<file path="src/rtl/gates_settle_timer.sv">
`default_nettype none
// +--------------------------------------------------------------------------+
// | gates_settle_timer: loadable down-counter that flags the settle interval. |
// | Rev 1.0                                                                  |
// +--------------------------------------------------------------------------+
module gates_settle_timer #(
  parameter int SETTLE_CYCLES = 4
) (
  input  logic clk_i,
  input  logic rst_i,
  input  logic load_i,
  input  logic en_i,
  output logic zero_o
);

  localparam int             CW       = $clog2(SETTLE_CYCLES + 1);
  localparam logic [CW-1:0]  LOAD_VAL = CW'(SETTLE_CYCLES - 1);

  logic [CW-1:0] cnt_q, cnt_d;

  always_comb begin
    cnt_d = cnt_q;
    if (load_i) begin
      cnt_d = LOAD_VAL;
    end else if (en_i && (cnt_q != '0)) begin
      cnt_d = cnt_q - 1'b1;
    end
  end

  always_ff @(posedge clk_i) begin
    if (rst_i) begin
      cnt_q <= '0;
    end else begin
      cnt_q <= cnt_d;
    end
  end

  assign zero_o = (cnt_q == '0);

endmodule
`default_nettype wire

</file>
<file path="config.mk">
export PLATFORM = ihp-sg13g2
export DESIGN_NAME = gates_settle_timer
export DESIGN_NICKNAME = d
export VERILOG_FILES = /design/src/rtl/gates_settle_timer.sv
export SDC_FILE = /design/constraint.sdc
export NUM_CORES = 1
export LEC_CHECK = 0
export BUFFER_PORTS_ARGS = -buffer_cell sg13g2_buf_2
export CAP_MARGIN = 20
export CORE_AREA = 20 20 83 86
export DETAILED_ROUTE_END_ITERATION = 7
export DIE_AREA = 0 0 103 106
export GPL_ROUTABILITY_DRIVEN = 0
export SLEW_MARGIN = 15
export SYNTH_ARGS = -nofsm -noshare
export SYNTH_HDL_FRONTEND = slang
export SYNTH_SLANG_ARGS = --single-unit
</file>
<file path="constraint.sdc">
create_clock -name clk_i -period 0.9 [get_ports clk_i]
set_input_delay 0.045 -clock clk_i [delete_from_list [all_inputs] [get_ports clk_i]]
set_output_delay 0.045 -clock clk_i [all_outputs]
set_load 0.005 [all_outputs]
</file>
==> run_results.csv <==
group,metric,value,unit
power,p_comb_frac,0.079,
clock_network,ctsHtreeMaxLevel,1,
layout,layout.nets,32,
worst_setup_path,cp_slowest_stage_delay,0.22,ns
layout,fin_util,0.100,
power,switching_share,0.184,
global_routing,gr-total-overflow,0,
worst_setup_path,crit_chain,"nor3_1, buf_2",
timing,fmax,1.59,GHz
route,drt-initial-drc-count,6,
clock_network,clk_latency,0.13,ns
placed_design,hpwl,409,um
placed_design,io_buffers,4,
worst_setup_path,cp.required,0.85,ns
clock_network,cts_root_buf,"buf_2",
die,die_w,103,um
clock_network,clockBufferDepth,2,
timing,period_share,0.699,
global_routing,grt_pass1_wl,842,um
worst_setup_path,crit_fanout,5,
layout,multi_input_area,129,um^2
clock_network,cts_buffers,3,
timing,rsz0062_at_grt,"no",
route,ant_nets,0,
logic_synthesis,syn_avg_cell_area,17.3,um^2
min_path,hp-class,"primary input to flop",
timing,setup_viol,0,
worst_setup_path,reg2reg_depth,3,
global_routing,grt_pass1_vias,153,
route,dr_wl_metal3,299,um
die,taps,0,
logic_synthesis,synthFlopType,"dfrbpq_1",
worst_setup_path,r2r_start,"cnt_q[2]$_SDFFE_PP0P_",
logic_synthesis,syn-instance-count,17,
logic_synthesis,ys_ff_latch,3,
worst_setup_path,crit_type,"flop to primary output",
worst_setup_path,critPathCaptureType,"primary output",
logic_synthesis,synthTopCellsByCount,"dfrbpq_1, nor3_1, a21oi_1, inv_1, nor2b_2",
clock_network,postCtsSetupRepairBufs,0,
power,p_int,269,uW
route,vias_per_cell,4.89,
job,cap_viol_max_count,0,
min_path,worst_hold_path.endpoint,"cnt_q[0]$_SDFFE_PP0P_",
worst_setup_path,cp.arrival,0.58,ns
route,wl_per_cell,19.9,um
power,p_per_area,875,nW/um^2
timing,drv_fanout,0,
route,routed_wl,538,um
clock_network,cts_hold_buf,0,
die,start_util,0.0779,
logic_synthesis,synth_area_leaders,"dfrbpq_1, nor3_1, nor2b_2, nor4_2, a21oi_1",
min_path,min_from,"rst_i",
logic_synthesis,synth.distinct_cells,10,
power,p_clk_frac,0.335,
worst_setup_path,reg2reg_setup_slack,0.31,ns
outcome,status,"complete, no violations",
worst_setup_path,timing.rr.end,"cnt_q[1]$_SDFFE_PP0P_",
power,p_switching,60.7,uW
clock_network,cts_tree,"done",
logic_synthesis,yosys.area.top_type,"dfrbpq_1",
layout,top_register,"cnt_q",
layout,largest_reg_flops,3,
logic_synthesis,ys_warn_count,1,
layout,drive_above_1_share,0.407,
die,core_area,3770,um^2
layout,seq_area,147,um^2
global_routing,track_usage,0.00944,
power,vdd_drop_max,0.000919,V
timing,min_period,0.629,ns
route,drcViolationCount,0,
layout,syn2layout_area_growth,28.4,%
power,leakagePower,212,nW
die,num_rows,16,
clock_network,cts_sinks,3,
timing,tightestPinTransition,0.120,ns
timing,hold_violations,0,
min_path,hold_depth,2,
route,wl_metal2,235,um
die,die_h,106,um
route,wl_metal4,3,um
die,dieArea,10900,um^2
clock_network,cts_resized,0,
global_routing,grt_max_degree,6,
global_routing,antenna_found_initial,0,
logic_synthesis,netlist_area,294,um^2
timing,slew_headroom,0.952,
timing,finalSetupTns,0,ns
timing,skew,0.000718,ns
clock_network,clkSlewWorstSetupHoldPaths,0.03,ns
worst_setup_path,cp_slowest_cell,"dfrbpq_1",
power,p_seq_frac,0.586,
route,drt_first_pass_iters,3,
logic_synthesis,ys_seq_area_frac,0.500,
logic_synthesis,yosysTopAreaCellShare,0.500,
worst_setup_path,cp-start-kind,"flop",
layout,top_regs,"cnt_q x3",
route,vias,132,
layout,n_antenna_cell,0,
die,pin_count,5,
layout,num-fill-cells,293,
timing,report.final.slew_viol_count,0,
==> placed cells by master (no fill, tap or decap) <==
| master | instances |
|---|---|
| tiehi | 3 |
| a21oi_1 | 2 |
| nor4_1 | 1 |
| o21ai_1 | 1 |
| nor3_2 | 1 |
| nor2b_2 | 2 |
| inv_1 | 3 |
| nor3_1 | 3 |
| nor4_2 | 1 |
| buf_2 | 7 |
| dfrbpq_1 | 3 |
==> logic make-up after synthesis <==
kind of cell           Yosys count  synth area share
and+or+nand+nor                  8             0.346
AOI/OAI and AO/OA                3            0.0926
DFF                              3             0.500
buffers and inverters            2            0.0370
other                            1            0.0247
==> per-stage QoR <==
stage	instance area (um^2)	hold slack, ns	power (mW)	std cells	setup slack [ns]
global placement	345	0.188	0.220	23	0.324
global route	377	0.0500	0.348	27	0.200
detailed placement	345	0.191	0.221	23	0.319
finish	377	0.0500	0.330	27	0.271
floorplan	308	0.0977	0.208	19	0.368
CTS	377	0.0461	0.335	27	0.270
==> critical path, delay by kind of cell (launching register included) <==
| kind | cells | cell delay [ns] |
|---|---|---|
| DFF | 1 | 0.22 |
| buffers and inverters | 1 | 0.10 |
| and+or+nand+nor | 1 | 0.13 |
==> layer usage <==
metal	vias up	global-route usage	part of all wire
Metal1	78	-	-
Metal2	52	0.0184	0.44
Metal3	2	0.0191	0.56
Metal4	0	0	0.0056
Metal5	-	0	0
==> final cells by class <==
class                      instances  share of cell area
clock buffer                       3              0.0721
clock inverter                     1              0.0144
inverter                           2              0.0288
sequential                         3               0.389
timing repair buffer               4              0.0962
tie                                3              0.0577
multi-input combinational         11               0.341
==> worst max path at each step <==
stage	startpoint	endpoint	slack, ns
floorplan	cnt_q[2]$_SDFFE_PP0P_	cnt_q[1]$_SDFFE_PP0P_	0.37
global placement	cnt_q[2]$_SDFFE_PP0P_	cnt_q[1]$_SDFFE_PP0P_	0.32
detailed placement	cnt_q[2]$_SDFFE_PP0P_	cnt_q[1]$_SDFFE_PP0P_	0.32
CTS	cnt_q[0]$_SDFFE_PP0P_	zero_o	0.27
global route	cnt_q[0]$_SDFFE_PP0P_	zero_o	0.20
finish	cnt_q[0]$_SDFFE_PP0P_	zero_o	0.27
==> power by group through the flow <==
| stage | clock (mW) | combinational, mW | sequential, mW |
|---|---|---|---|
| after CTS | 0.115 | 0.0262 | 0.194 |
| final | 0.111 | 0.0260 | 0.194 |
| after detailed placement | 0 | 0.0260 | 0.195 |
| after global placement | 0 | 0.0255 | 0.195 |
| after floorplan | 0 | 0.0142 | 0.194 |
| after global routing | 0.124 | 0.0294 | 0.194 |
Power figures use the tool's default switching activity.
